--- src/rtl/de_fetch_align_pkg.sv ---
// Shared constants for the fetch aligner: parcel geometry and instruction size codes.
// Size codes match the encoding of the top two bits of an instruction's first parcel.
package de_fetch_align_pkg;

  localparam int PARCEL_W      = 16;
  localparam int FETCH_PARCELS = 4;

  localparam logic [1:0] ISZ_16 = 2'b00;
  localparam logic [1:0] ISZ_32 = 2'b10;
  localparam logic [1:0] ISZ_64 = 2'b11;

  // Left-justified mask covering the first 'need' parcels of a 64-bit word.
  function automatic logic [63:0] need_mask(input logic [2:0] need);
    logic [63:0] m;
    case (need)
      3'd1:    m = 64'hFFFF_0000_0000_0000;
      3'd2:    m = 64'hFFFF_FFFF_0000_0000;
      default: m = 64'hFFFF_FFFF_FFFF_FFFF;
    endcase
    return m;
  endfunction

endpackage

--- src/rtl/de_align_len.sv ---
// Length decode of an instruction's first parcel: parcel count and size code.
// Combinational; only the top two bits of the parcel matter.
module de_align_len
  import de_fetch_align_pkg::*;
(
  input  logic [1:0] len_bits_i,
  output logic [2:0] need_o,
  output logic [1:0] size_o
);

  always_comb begin
    need_o = 3'd1;
    size_o = ISZ_16;
    if (len_bits_i == 2'b10) begin
      need_o = 3'd2;
      size_o = ISZ_32;
    end else if (len_bits_i == 2'b11) begin
      need_o = 3'd4;
      size_o = ISZ_64;
    end
  end

endmodule

--- src/rtl/de_fetch_align.sv ---
// Splits 64-bit fetch words into left-justified 16/32/64-bit instructions; a word accepted at
// edge N shows its first instruction in cycle N+1; fetch stalls while more than 4 parcels wait.
module de_fetch_align
  import de_fetch_align_pkg::*;
#(
  parameter int PC_WIDTH = 64
) (
  input  logic                clk_i,
  input  logic                rst_i,
  input  logic [63:0]         fetch_data_i,
  input  logic                fetch_valid_i,
  output logic                fetch_ready_o,
  input  logic                flush_i,
  input  logic [PC_WIDTH-1:0] flush_pc_i,
  output logic [63:0]         inst_out_o,
  output logic [1:0]          inst_size_o,
  output logic [PC_WIDTH-1:0] inst_pc_o,
  output logic                inst_valid_o,
  input  logic                inst_ready_i
);

  logic [127:0]        buf_q, buf_d, buf_pop;
  logic [3:0]          count_q, count_d, cnt_pop;
  logic [PC_WIDTH-1:0] pc_q, pc_d;
  logic [1:0]          skip_q, skip_d;

  logic [2:0]  need;
  logic [1:0]  size;
  logic [63:0] word_sh;
  logic        out_live, pop, push;

  de_align_len u_len (
    .len_bits_i (buf_q[127:126]),
    .need_o     (need),
    .size_o     (size)
  );

  assign out_live      = (count_q != 4'd0) && !rst_i;
  assign inst_valid_o  = (count_q >= {1'b0, need}) && !flush_i && !rst_i;
  assign inst_out_o    = out_live ? (buf_q[127:64] & need_mask(need)) : 64'd0;
  assign inst_size_o   = out_live ? size : 2'b00;
  assign inst_pc_o     = out_live ? pc_q : '0;
  assign fetch_ready_o = (count_q <= 4'd4) && !flush_i && !rst_i;

  assign pop  = inst_valid_o && inst_ready_i;
  assign push = fetch_valid_i && fetch_ready_o;

  // Parcels already fetched but before the target PC are dropped off the front of the word.
  assign word_sh = fetch_data_i << (7'(skip_q) * 7'(PARCEL_W));

  always_comb begin
    buf_pop = buf_q;
    cnt_pop = count_q;
    pc_d    = pc_q;
    if (pop) begin
      buf_pop = buf_q << (7'(need) * 7'(PARCEL_W));
      cnt_pop = count_q - {1'b0, need};
      pc_d    = pc_q + PC_WIDTH'({need, 1'b0});
    end
    buf_d   = buf_pop;
    count_d = cnt_pop;
    skip_d  = skip_q;
    // Slots past the live count are zero, so appending is a plain OR after the shift.
    if (push) begin
      buf_d   = buf_pop | ({word_sh, 64'd0} >> (8'(cnt_pop) * 8'(PARCEL_W)));
      count_d = cnt_pop + (4'(FETCH_PARCELS) - {2'b00, skip_q});
      skip_d  = 2'b00;
    end
  end

  always_ff @(posedge clk_i) begin
    if (rst_i) begin
      buf_q   <= '0;
      count_q <= '0;
      pc_q    <= '0;
      skip_q  <= '0;
    end else if (flush_i) begin
      buf_q   <= '0;
      count_q <= '0;
      pc_q    <= {flush_pc_i[PC_WIDTH-1:1], 1'b0};
      skip_q  <= flush_pc_i[2:1];
    end else begin
      buf_q   <= buf_d;
      count_q <= count_d;
      pc_q    <= pc_d;
      skip_q  <= skip_d;
    end
  end

endmodule
--- config.mk ---
export PLATFORM = ihp-sg13g2
export DESIGN_NAME = de_fetch_align
export DESIGN_NICKNAME = d
export VERILOG_FILES = /design/src/rtl/de_fetch_align_pkg.sv /design/src/rtl/de_align_len.sv /design/src/rtl/de_fetch_align.sv
export SDC_FILE = /design/constraint.sdc
export NUM_CORES = 1
export LEC_CHECK = 0
export BUFFER_PORTS_ARGS = -buffer_cell sg13g2_buf_2
export CAP_MARGIN = 20
export CORE_AREA = 22 22 346 349
export CTS_BUF_LIST = sg13g2_buf_16
export DETAILED_ROUTE_END_ITERATION = 16
export DIE_AREA = 0 0 368 371
export SYNTH_ARGS = -nofsm -noshare
export SYNTH_HDL_FRONTEND = slang
export SYNTH_HIERARCHICAL = 1
export SYNTH_SLANG_ARGS = --single-unit
--- constraint.sdc ---
create_clock -name clk_i -period 2.53 [get_ports clk_i]
set_input_delay 0.253 -clock clk_i [delete_from_list [all_inputs] [get_ports clk_i]]
set_output_delay 0.253 -clock clk_i [all_outputs]
set_load 0.05 [all_outputs]
--- ihp-sg13g2_excerpts/config.mk ---
# Some lines of ihp-sg13g2/config.mk
# A value set with ?= is a default, which the design's own settings replace.
export DONT_USE_CELLS += \
sg13g2_lgcp_1 \
sg13g2_sighold \
sg13g2_slgcp_1 \
sg13g2_dfrbp_2
export IO_PLACER_V ?= Metal2
export IO_PLACER_H ?= Metal3
export CORE_MARGIN ?= 17.5
export PLACE_DENSITY ?= 0.65
export MIN_ROUTING_LAYER    ?= Metal2
export MAX_ROUTING_LAYER    ?= Metal5
--- ihp-sg13g2_excerpts/tech.lef ---
# Some lines of ihp-sg13g2/lef/sg13g2_tech.lef
LAYER Metal1
  TYPE ROUTING ;
  DIRECTION HORIZONTAL ;
  PITCH 0.42 ;
  WIDTH 0.16 ;
END Metal1
LAYER Metal2
  TYPE ROUTING ;
  DIRECTION VERTICAL ;
  PITCH 0.48 ;
  WIDTH 0.20 ;
END Metal2
LAYER Metal3
  TYPE ROUTING ;
  DIRECTION HORIZONTAL ;
  PITCH 0.42 ;
  WIDTH 0.20 ;
END Metal3
LAYER Metal4
  TYPE ROUTING ;
  DIRECTION VERTICAL ;
  PITCH 0.48 ;
  WIDTH 0.20 ;
END Metal4
LAYER Metal5
  TYPE ROUTING ;
  DIRECTION HORIZONTAL ;
  PITCH 0.42 ;
  WIDTH 0.20 ;
END Metal5
# Some lines of ihp-sg13g2/lef/sg13g2_stdcell.lef
SITE CoreSite
  CLASS CORE ;
  SIZE 0.48 BY 3.78 ;
END CoreSite
--- ihp-sg13g2_excerpts/setRC.tcl ---
# Some lines of ihp-sg13g2/setRC.tcl
# kohm/um and pF/um, for estimates until the routed wires are extracted.
set_layer_rc -layer Metal2 -resistance 2.53519E-03 -capacitance 1.69121E-04
set_layer_rc -layer Metal3 -resistance 1.54329E-03 -capacitance 1.82832E-04
set_layer_rc -layer Metal4 -resistance 6.31424E-04 -capacitance 1.66454E-04
set_layer_rc -layer Metal5 -resistance 6.84051E-04 -capacitance 8.57431E-05
set_wire_rc -signal -resistance 2.07259E-03 -capacitance 1.73072E-04
set_wire_rc -clock -resistance 2.48603E-03 -capacitance 1.44812E-04
--- ihp-sg13g2_excerpts/cells.lib ---
/* Parts of the Liberty data used for synthesis and timing (excerpt, values as in the source). It
   holds, for a selection of cell families, the type with the most total area after synthesis. It
   also covers part of the worst setup path after layout. Delay tables are given for some arcs of
   that path, cut to the rows and columns near its slews and loads. Everything else is left out. */
/* ihp-sg13g2/lib/sg13g2_stdcell_typ_1p20V_25C.lib */
library (sg13g2_stdcell_typ_1p20V_25C) {
  delay_model : table_lookup;
  capacitive_load_unit (1,pf);
  leakage_power_unit : "1pW";
  time_unit : "1ns";
  voltage_unit : "1V";
  nom_temperature : 25;
  nom_voltage : 1.2;
  operating_conditions (sg13g2_stdcell_typ_1p20V_25C) {
    process : 1;
    temperature : 25;
    voltage : 1.2;
  }
  lu_table_template (TIMING_DELAY_7x7ds1) {
    variable_1 : input_net_transition;
    variable_2 : total_output_net_capacitance;
  }
  cell (sg13g2_a21oi_1) {
    area : 9.072;
    cell_leakage_power : 114.477;
    pin (Y) {
      direction : "output";
      function : "!((A1*A2)+B1)";
      max_capacitance : 0.3;
    }
    pin (A1) {
      direction : "input";
      capacitance : 0.00301392;
      rise_capacitance : 0.00298592;
      fall_capacitance : 0.00304192;
    }
    pin (A2) {
      direction : "input";
      capacitance : 0.00304949;
      rise_capacitance : 0.00309582;
      fall_capacitance : 0.00300316;
    }
    pin (B1) {
      direction : "input";
      capacitance : 0.00287829;
      rise_capacitance : 0.0029488;
      fall_capacitance : 0.00280779;
    }
  }
  cell (sg13g2_and2_1) {
    area : 9.072;
    pin (X) {
      direction : "output";
      function : "(A*B)";
      max_capacitance : 0.3;
      timing () {
        related_pin : "B";
        timing_sense : positive_unate;
        timing_type : combinational;
        cell_fall (TIMING_DELAY_7x7ds1) {
          index_1 ("0.0186, 0.0966");
          index_2 ("0.001, 0.0234");
          values ( \
            "0.0614448, 0.117965", \
            "0.0973659, 0.155017" \
          );
        }
      }
    }
    pin (A) {
      direction : "input";
      capacitance : 0.00254256;
      rise_capacitance : 0.00254437;
      fall_capacitance : 0.00254074;
    }
    pin (B) {
      direction : "input";
      capacitance : 0.00253612;
      rise_capacitance : 0.0025895;
      fall_capacitance : 0.00248274;
    }
  }
  cell (sg13g2_buf_1) {
    area : 7.2576;
    cell_leakage_power : 110.317;
    pin (X) {
      direction : "output";
      function : "A";
      max_capacitance : 0.3;
      timing () {
        related_pin : "A";
        timing_sense : positive_unate;
        timing_type : combinational;
        cell_rise (TIMING_DELAY_7x7ds1) {
          index_1 ("0.0186, 0.0966");
          index_2 ("0.001, 0.0234, 0.039, 0.0648");
          values ( \
            "0.0497009, 0.115315, 0.158891, 0.230819", \
            "0.0829743, 0.149228, 0.192875, 0.26469" \
          );
        }
      }
    }
    pin (A) {
      direction : "input";
      capacitance : 0.00226339;
      rise_capacitance : 0.00229273;
      fall_capacitance : 0.00223405;
    }
  }
  cell (sg13g2_buf_2) {
    area : 9.072;
    pin (X) {
      direction : "output";
      function : "A";
      max_capacitance : 0.6;
      timing () {
        related_pin : "A";
        timing_sense : positive_unate;
        timing_type : combinational;
        cell_rise (TIMING_DELAY_7x7ds1) {
          index_1 ("0.0186, 0.0966");
          index_2 ("0.001, 0.0468, 0.078");
          values ( \
            "0.0560683, 0.126202, 0.169967", \
            "0.0935084, 0.164723, 0.20844" \
          );
        }
      }
    }
    pin (A) {
      direction : "input";
      capacitance : 0.00261926;
      rise_capacitance : 0.002663;
      fall_capacitance : 0.00257552;
    }
  }
  cell (sg13g2_dfrbpq_1) {
    area : 48.9888;
    cell_leakage_power : 510.516;
    pin (Q) {
      direction : "output";
      function : "IQ";
      max_capacitance : 0.3;
      timing () {
        related_pin : "CLK";
        timing_sense : non_unate;
        timing_type : rising_edge;
        cell_rise (TIMING_DELAY_7x7ds1) {
          index_1 ("0.0186, 0.0966");
          index_2 ("0.0234, 0.039");
          values ( \
            "0.221556, 0.264872", \
            "0.259702, 0.303134" \
          );
        }
      }
    }
    pin (CLK) {
      direction : "input";
      capacitance : 0.00276968;
      rise_capacitance : 0.00296935;
      fall_capacitance : 0.00253673;
    }
    pin (D) {
      direction : "input";
      capacitance : 0.00141962;
      rise_capacitance : 0.00140953;
      fall_capacitance : 0.00142972;
    }
    pin (RESET_B) {
      direction : "input";
      capacitance : 0.00508666;
      rise_capacitance : 0.00509659;
      fall_capacitance : 0.00507838;
    }
    ff (IQ,IQN) {
      clear : "RESET_B'";
      clocked_on : "CLK";
      next_state : "D";
    }
  }
  cell (sg13g2_mux2_1) {
    area : 18.144;
    cell_leakage_power : 246.339;
    pin (X) {
      direction : "output";
      function : "(!S*A0)+(S*A1)";
      max_capacitance : 0.3;
    }
    pin (A0) {
      direction : "input";
      capacitance : 0.00278055;
      rise_capacitance : 0.00282301;
      fall_capacitance : 0.00273808;
    }
    pin (A1) {
      direction : "input";
      capacitance : 0.00288461;
      rise_capacitance : 0.0029269;
      fall_capacitance : 0.00284232;
    }
    pin (S) {
      direction : "input";
      capacitance : 0.00505031;
      rise_capacitance : 0.00509659;
      fall_capacitance : 0.00500403;
    }
  }
  cell (sg13g2_nor2b_2) {
    area : 12.7008;
    pin (Y) {
      direction : "output";
      function : "!(A+!B_N)";
      max_capacitance : 0.6;
      timing () {
        related_pin : "B_N";
        timing_sense : positive_unate;
        timing_type : combinational;
        cell_rise (TIMING_DELAY_7x7ds1) {
          index_1 ("0.0966, 0.174, 0.3294");
          index_2 ("0.001, 0.0468");
          values ( \
            "0.116584, 0.252127", \
            "0.14183, 0.278166", \
            "0.178896, 0.316831" \
          );
        }
      }
    }
    pin (A) {
      direction : "input";
      capacitance : 0.00567165;
      rise_capacitance : 0.00582798;
      fall_capacitance : 0.00551533;
    }
    pin (B_N) {
      direction : "input";
      capacitance : 0.00268047;
      rise_capacitance : 0.00272502;
      fall_capacitance : 0.00263592;
    }
  }
  cell (sg13g2_o21ai_1) {
    area : 9.072;
    cell_leakage_power : 126.64;
    pin (Y) {
      direction : "output";
      function : "!((A1+A2)*B1)";
      max_capacitance : 0.3;
      timing () {
        related_pin : "A1";
        timing_sense : negative_unate;
        timing_type : combinational;
        cell_fall (TIMING_DELAY_7x7ds1) {
          index_1 ("0.0186, 0.0966, 0.174");
          index_2 ("0.001, 0.0234");
          values ( \
            "0.0463427, 0.141384", \
            "0.0732122, 0.176555", \
            "0.089886, 0.206298" \
          );
        }
      }
    }
    pin (A1) {
      direction : "input";
      capacitance : 0.00337155;
      rise_capacitance : 0.00346418;
      fall_capacitance : 0.00327892;
    }
    pin (A2) {
      direction : "input";
      capacitance : 0.0033406;
      rise_capacitance : 0.00352754;
      fall_capacitance : 0.00315366;
    }
    pin (B1) {
      direction : "input";
      capacitance : 0.00320963;
      rise_capacitance : 0.00329962;
      fall_capacitance : 0.00311964;
    }
  }
}
---- Word-level counts from Yosys, hierarchy flattened ----
Cells that the tools add are included.
storage, ports and cells
  register bits ........................... 198
  output and inout port bits .............. 132
  word-level logic and storage cells ...... 49
  input bits .............................. 133
operators by class
  bitwise logic cells ..................... 2
  $add $sub $neg .......................... 4
  equality and inequality tests ........... 4
  reduce and logical (&&, ||, !) cells .... 13
  magnitude comparators ................... 2
  mux-type cells .......................... 16
  shift operators ......................... 3
operators with widths
  kind                   count
  $mux W128              2
  $mux W64               4
  $or A128 B128 Y128     1
  $shl A128 B7 Y128      1
  $shr A128 B8 Y128      1
  $pmux W48 S2           1
  $add A64 B4 Y64        1
  $and A64 B64 Y64       1
  $shl A64 B6 Y64        1
  $mux W2                5
  $mux W4                2
  $logic_and A1 B1 Y1    7
  $mux W3                2
  $add A4 B4 Y4          1
  $eq A2 B2 Y1 const B   2
  $ge A4 B3 Y1           1
  $le A4 B3 Y1 const B   1
  $reduce_bool A2 Y1     2
  $reduce_bool A4 Y1     1
  $sub A3 B2 Y4 const A  1
  $sub A4 B3 Y4          1
  $eq A3 B1 Y1 const B   1
  $eq A3 B2 Y1 const B   1
  $logic_not A1 Y1       2
  $reduce_or A2 Y1       1

---- Logic depth before layout (Yosys ltp) ----
  depth after elaboration ................. 11
  mapped depth ............................ 15
  depth with buffers taken out ............ 8

---- Modules after synthesis ----
The synthesis kept the hierarchy.
by module, submodules not included
  module          times used  sequential area each (µm²)  cells an instance  area each (µm²)
  de_fetch_align  1           9650.8                      2344               31192.9
  de_align_len    1           0.0                         5                  41.7

---- Worst setup path after synthesis ----
OpenSTA, ideal clock, no wires.
  path kind ............................... reg2reg
  from .................................... register buf_q[127]
  to ...................................... register buf_q[44]
  data arrival time ....................... 1.587 ns
  setup time .............................. 0.126 ns
  cell stages (with the launch flop) ...... 15
  buffers on the path ..................... 6
  period minus slack after synthesis ...... 1.713 ns
  setup slack ............................. 0.817 ns
  data required time ...................... 2.404 ns
  path through ............................ dfrbpq_1 > nor2b_2 > buf_4 > inv_1 > buf_8 > o21ai_1 > buf_2 > a221oi_1 > buf_2 > a221oi_1 > buf_8 > buf_4 > mux2_1 > a22oi_1 > o21ai_1
on the way
  elaborated cells between the ends (all ways) .. 15
  classes of those cells .................. add/sub (1); order compare (1); eq/ne (2); shift (2); mux (5); bitwise (1); reduce/logical (3)
RTL lines
  item                               line                  RTL
  start: declaration                 de_fetch_align.sv:22  logic [127:0] buf_q, buf_d, buf_pop;
  start signal: assignment           de_fetch_align.sv:83  buf_q <= buf_d;
  $eq A2 B2 Y1 *                     de_align_len.sv:14    if (len_bits_i == 2'b10) begin
  $mux W3 *                          de_align_len.sv:14
  net need[1]                        de_fetch_align.sv:27  logic [2:0] need;
  $ge A4 B3 Y1                       de_fetch_align.sv:39  assign inst_valid_o = (count_q >= {1'b0, need}) && !flush_i && !rst_i;
  $logic_and A1 B1 Y1 (2 in series)  de_fetch_align.sv:39
  $logic_and A1 B1 Y1                de_fetch_align.sv:45  assign pop = inst_valid_o && inst_ready_i;
  $mux W4                            de_fetch_align.sv:55  if (pop) begin
  $shr A128 B8 Y128                  de_fetch_align.sv:65  buf_d = buf_pop | ({word_sh, 64'd0} >> (8'(cnt_pop) * 8'(PARCEL_W)));
  $or A128 B128 Y128                 de_fetch_align.sv:65
  $mux W128 *                        de_fetch_align.sv:64  if (push) begin
The timed path passes the listed nets; every way through them passes the cells marked *.
A chain may end at the register's enable or synchronous reset.

---- Final worst setup path ----
  from .................................... register buf_q[127]
  to ...................................... output inst_out_o[9]
on the way
  elaborated cells between the ends (all ways) .. 9
  classes of those cells .................. eq/ne (4); mux (4); bitwise (1)
RTL lines
  item                                          line                      RTL
  $eq A2 B2 Y1 *                                de_align_len.sv:14
  $mux W3 *                                     de_align_len.sv:14
  net need[1]                                   de_fetch_align.sv:27
  $eq A3 B2 Y1 or $eq A3 B1 Y1 (tied branches)  de_fetch_align_pkg.sv:15  case (need)
  $pmux W48 S2 *                                de_fetch_align_pkg.sv:15
  $and A64 B64 Y64 *                            de_fetch_align.sv:40      assign inst_out_o = out_live ? (buf_q[127:64] & need_mask(need)) : 64'd0;
  $mux W64 *                                    de_fetch_align.sv:40
  end: declaration                              de_fetch_align.sv:15      output logic [63:0] inst_out_o,
Marks and branches as above.

---- Use of the excerpt's cells after synthesis ----
instances and area
  cell              count  total area (µm²)
  dfrbpq_1          197    9650.8
  mux2_1            206    3737.7
  a21oi_1           187    1696.5
  buf_1             229    1662.0
  o21ai_1           180    1633.0
  and2_1            157    1424.3
  buf_2             76     689.5
  nor2b_2           2      25.4
  other types (29)  1115   10715.5
  total             2349   31234.6

---- Worst setup path after layout, arc by arc ----
Extracted parasitics: loads include the wires, and delays are computed at the effective capacitance, not at the whole load.
start of the path
  path kind ............................... reg2out
  clock arrival at the launching flip-flop .. 0.2964 ns
arcs
  cell      timing arc  transitions   input wire delay (ns)  input slew (ns)  output load (pF)  arc delay (ns)  arrival at the output (ns)
  dfrbpq_1  CLK to Q    rise to rise  0.0000                 0.0220           0.0291            0.2387          0.5351
  nor2b_2   B_N to Y    rise to rise  0.0009                 0.1239           0.0073            0.1443          0.6803
  buf_2     A to X      rise to rise  0.0000                 0.0561           0.0411            0.1357          0.8160
  buf_1     A to X      rise to rise  0.0004                 0.0927           0.0204            0.1383          0.9547
  buf_1     A to X      rise to rise  0.0004                 0.0909           0.0273            0.1575          1.1127
  nor2b_2   B_N to Y    rise to rise  0.0001                 0.1175           0.0261            0.1976          1.3104
  o21ai_1   A1 to Y     rise to fall  0.0002                 0.1301           0.0048            0.0991          1.4097
  and2_1    B to X      fall to fall  0.0001                 0.0796           0.0113            0.1159          1.5257
  buf_2     A to X      fall to fall  0.0000                 0.0453           0.0533            0.1413          1.6670
  buf_1     A to X      fall to fall  0.0032                 0.0905           0.0272            0.1479          1.8181
  and2_1    B to X      fall to fall  0.0001                 0.0905           0.0046            0.1038          1.9219
  buf_2     A to X      fall to fall  0.0001                 0.0281           0.0548            0.1355          2.0575
end of the path
  data arrival time ....................... 2.0584 ns
  data required time ...................... 2.2770 ns
  setup slack ............................. 0.2186 ns

==> flow_metrics.py <==
metrics = {
    "floorplan": {
        "ios": 265,
        "initial_core_util": 0.297,
        "die_area_mm2": 0.137,
        "coreArea_mm2": 0.105,
        "nWellTaps": 0,
        "die_w_um": 368,
        "die_height_um": 371,
        "fp-row-count": 86,
    },
    "place": {
        "hpwl_um": 75200,
        "io_buffers": 262,
        "place.gp.congestion": 0.547,
        "dp.cells": 2750,
    },
    "outcome": {
        "failed_checks": "fanout limit",
        "status": "finished, violations left",
    },
    "clocking": {
        "path_clk_slew_ns": 0.02,
        "clock_path_buffers": 3,
        "clock-sinks": 197,
        "clk_latency_ns": 0.30,
        "clockRootBuffer": "buf_16",
        "cts_resized": 0,
        "cts_setup_buffers": 0,
        "htreeDepth": 5,
        "numCtsBuffers": 49,
        "cts_tree": "built",
        "hold_buffers": 0,
    },
    "cells_and_area": {
        "area_growth_syn_to_layout_pct": 16.9,
        "drive_gt1_frac": 0.123,
        "multi_input_comb_area_mm2": 0.0182,
        "final_common_cell": "buf_2",
        "seq_area_mm2": 0.00965,
        "stdcell_count": 2804,
        "antenna_cells": 0,
        "fill_cells": 7038,
        "nets": 2934,
        "layout_common_cells": "277 x buf_2, 260 x buf_1, 206 x mux2_1",
    },
    "yosys": {
        "synth.avg_cell_area_um2": 13.3,
        "syn-cell-area_mm2": 0.0312,
        "ys_seq_area_frac": 0.309,
        "synth.top_cell.area_share": 0.309,
        "synth-seq-cells": 197,
        "synth_cells": 2349,
        "yosys.cell_types.count": 37,
        "yosysWarnings": 4,
        "synth_area_leaders": "dfrbpq_1 31%, mux2_1 12%, a21oi_1 5.4%",
        "synth_area_leader_cell": "dfrbpq_1",
    },
    "routing": {
        "via_count": 17400,
        "post_drt_via_cell_ratio": 6.20,
        "wirelength_um": 89300,
        "drtIter0Drc": 958,
        "drt_pass1_iterations": 5,
        "avgRoutedWirePerCell_um": 31.8,
        "drc": 0,
        "ant_nets": 0,
    },
    "sta": {
        "period_share": 0.914,
        "worst_pin_slew_ns": 0.481,
        "slew_viol_final": 0,
        "final-hold-violation-count": 0,
        "drv_fanout": 1,
        "min_period_ns": 2.31,
        "finalSetupViolations": 0,
        "timing.setup.tns_ns": 0,
        "skew_ns": 0.00992,
        "holdWs_ns": 0.135,
        "fmax_mhz": 433,
        "maxSlewHeadroom": 0.808,
    },
    "global_route": {
        "globalRouteTotalUtil": 0.0827,
        "grt_pass1_vias": 17800,
        "grt_max_degree": 17,
        "overflow": 0,
        "antenna_found_initial": 0,
        "grt_pass1_wl_um": 130000,
    },
    "job": {
        "maxCapViolCount": 0,
    },
    "power_and_ir_drop": {
        "irDropWorstVdd_mv": 4.33,
        "cellPowerDensity_mw_per_mm2": 264,
        "power.leakage_nw": 4440,
        "power_w": 0.00962,
    },
    "min_path": {
        "hold_class": "input pin to register",
    },
    "worst_setup_path": {
        "crit_type": "register to output pin",
        "critPathMaxFanout": 8,
        "start_kind": "register",
        "end_kind": "output pin",
        "arrival_ns": 2.06,
        "cp_data_required_time_ns": 2.28,
    },
}
## layout make-up
cell class / instances / area share
Tie cell: 198 / 0.0394
Sequential cell: 197 / 0.264
Clock inverter: 5 / 0.000745
Multi-Input combinational cell: 1733 / 0.500
Clock buffer: 49 / 0.0609
Inverter: 80 / 0.0120
Timing Repair Buffer: 542 / 0.123
## per-layer routing
layer	wire length, µm	share of wire	GRT usage	vias up
Metal5	194	0.0022	0.000594	-
Metal4	2910	0.033	0.000187	8
Metal3	45600	0.51	0.152	386
Metal2	40600	0.45	0.180	8027
Metal1	-	-	-	8968
## power by group
| part | switching, W | internal [W] |
|---|---|---|
| Combinational | 0.000702 | 0.000473 |
| Clock | 0.00116 | 0.00281 |
| Sequential | 0.0000967 | 0.00437 |
## state kept, by name, indices dropped and copies added, names as in the netlist
signal / flops
pc_q: 63
count_q: 4
skip_q: 2
buf_q: 128
## metrics by stage
step,util,setup slack (ns),area (µm²)
CTS,0.347,0.0160,36500
floorplan,-,0.817,32700
detailed placement,0.326,0.224,34200
global placement,0.326,0.278,34200
finish,0.347,0.219,36500
global route,0.347,-0.00235,36500
## kinds of logic (layout without fill, tap and decap cells)
family                 after synthesis  after routing  share of synthesized area
other                                2            198                   0.000465
AO/OA/AOI/OAI                      646            646                      0.214
XOR/XNOR                            10             10                    0.00465
buffers and inverters              417            676                      0.107
flip-flops                         197            197                      0.309
AND/OR/NAND/NOR                    867            867                      0.240
multiplexers                       210            210                      0.125
## cell usage after synthesis
cell / count
a22oi_1: 152
inv_1: 78
nand2_1: 202
buf_1: 229
dfrbpq_1: 197
nor3_2: 4
nor2b_2: 2
and4_1: 14
nor2_2: 2
and2_1: 157
tiehi: 1
and3_1: 9
o21ai_1: 180
nor2b_1: 62
mux4_1: 4
or3_1: 2
buf_16: 1
nor2_1: 146
nor4_1: 13
xnor2_1: 8
nor4_2: 3
nand4_1: 25
buf_4: 25
xor2_1: 2
a21oi_1: 187
a21o_1: 73
nand2b_1: 62
tielo: 1
buf_2: 76
inv_2: 2
mux2_1: 206
or2_1: 53
buf_8: 6
nor3_1: 21
a221oi_1: 54
nand3b_1: 2
nand3_1: 88
## critical path: stages, from the launching register on
cell and delay (ns):
dfrbpq_1 0.24, nor2b_2 0.14, buf_2 0.14, buf_1 0.14, buf_1 0.16, nor2b_2 0.20
o21ai_1 0.10, and2_1 0.12, buf_2 0.14, buf_1 0.15, and2_1 0.10, buf_2 0.14
## final timing paths
check,slack (ns),endpoint,startpoint,depth (start not counted)
worst min-delay path,0.14,pc_q[32],flush_pc_i[32],3
worst max-delay path,0.22,inst_out_o[9],buf_q[127],11
worst min register to register,0.33,buf_q[13],buf_q[13],2
worst max register to register,0.27,buf_q[81],buf_q[127],13
Note: power is estimated with default switching activity, not from simulation.
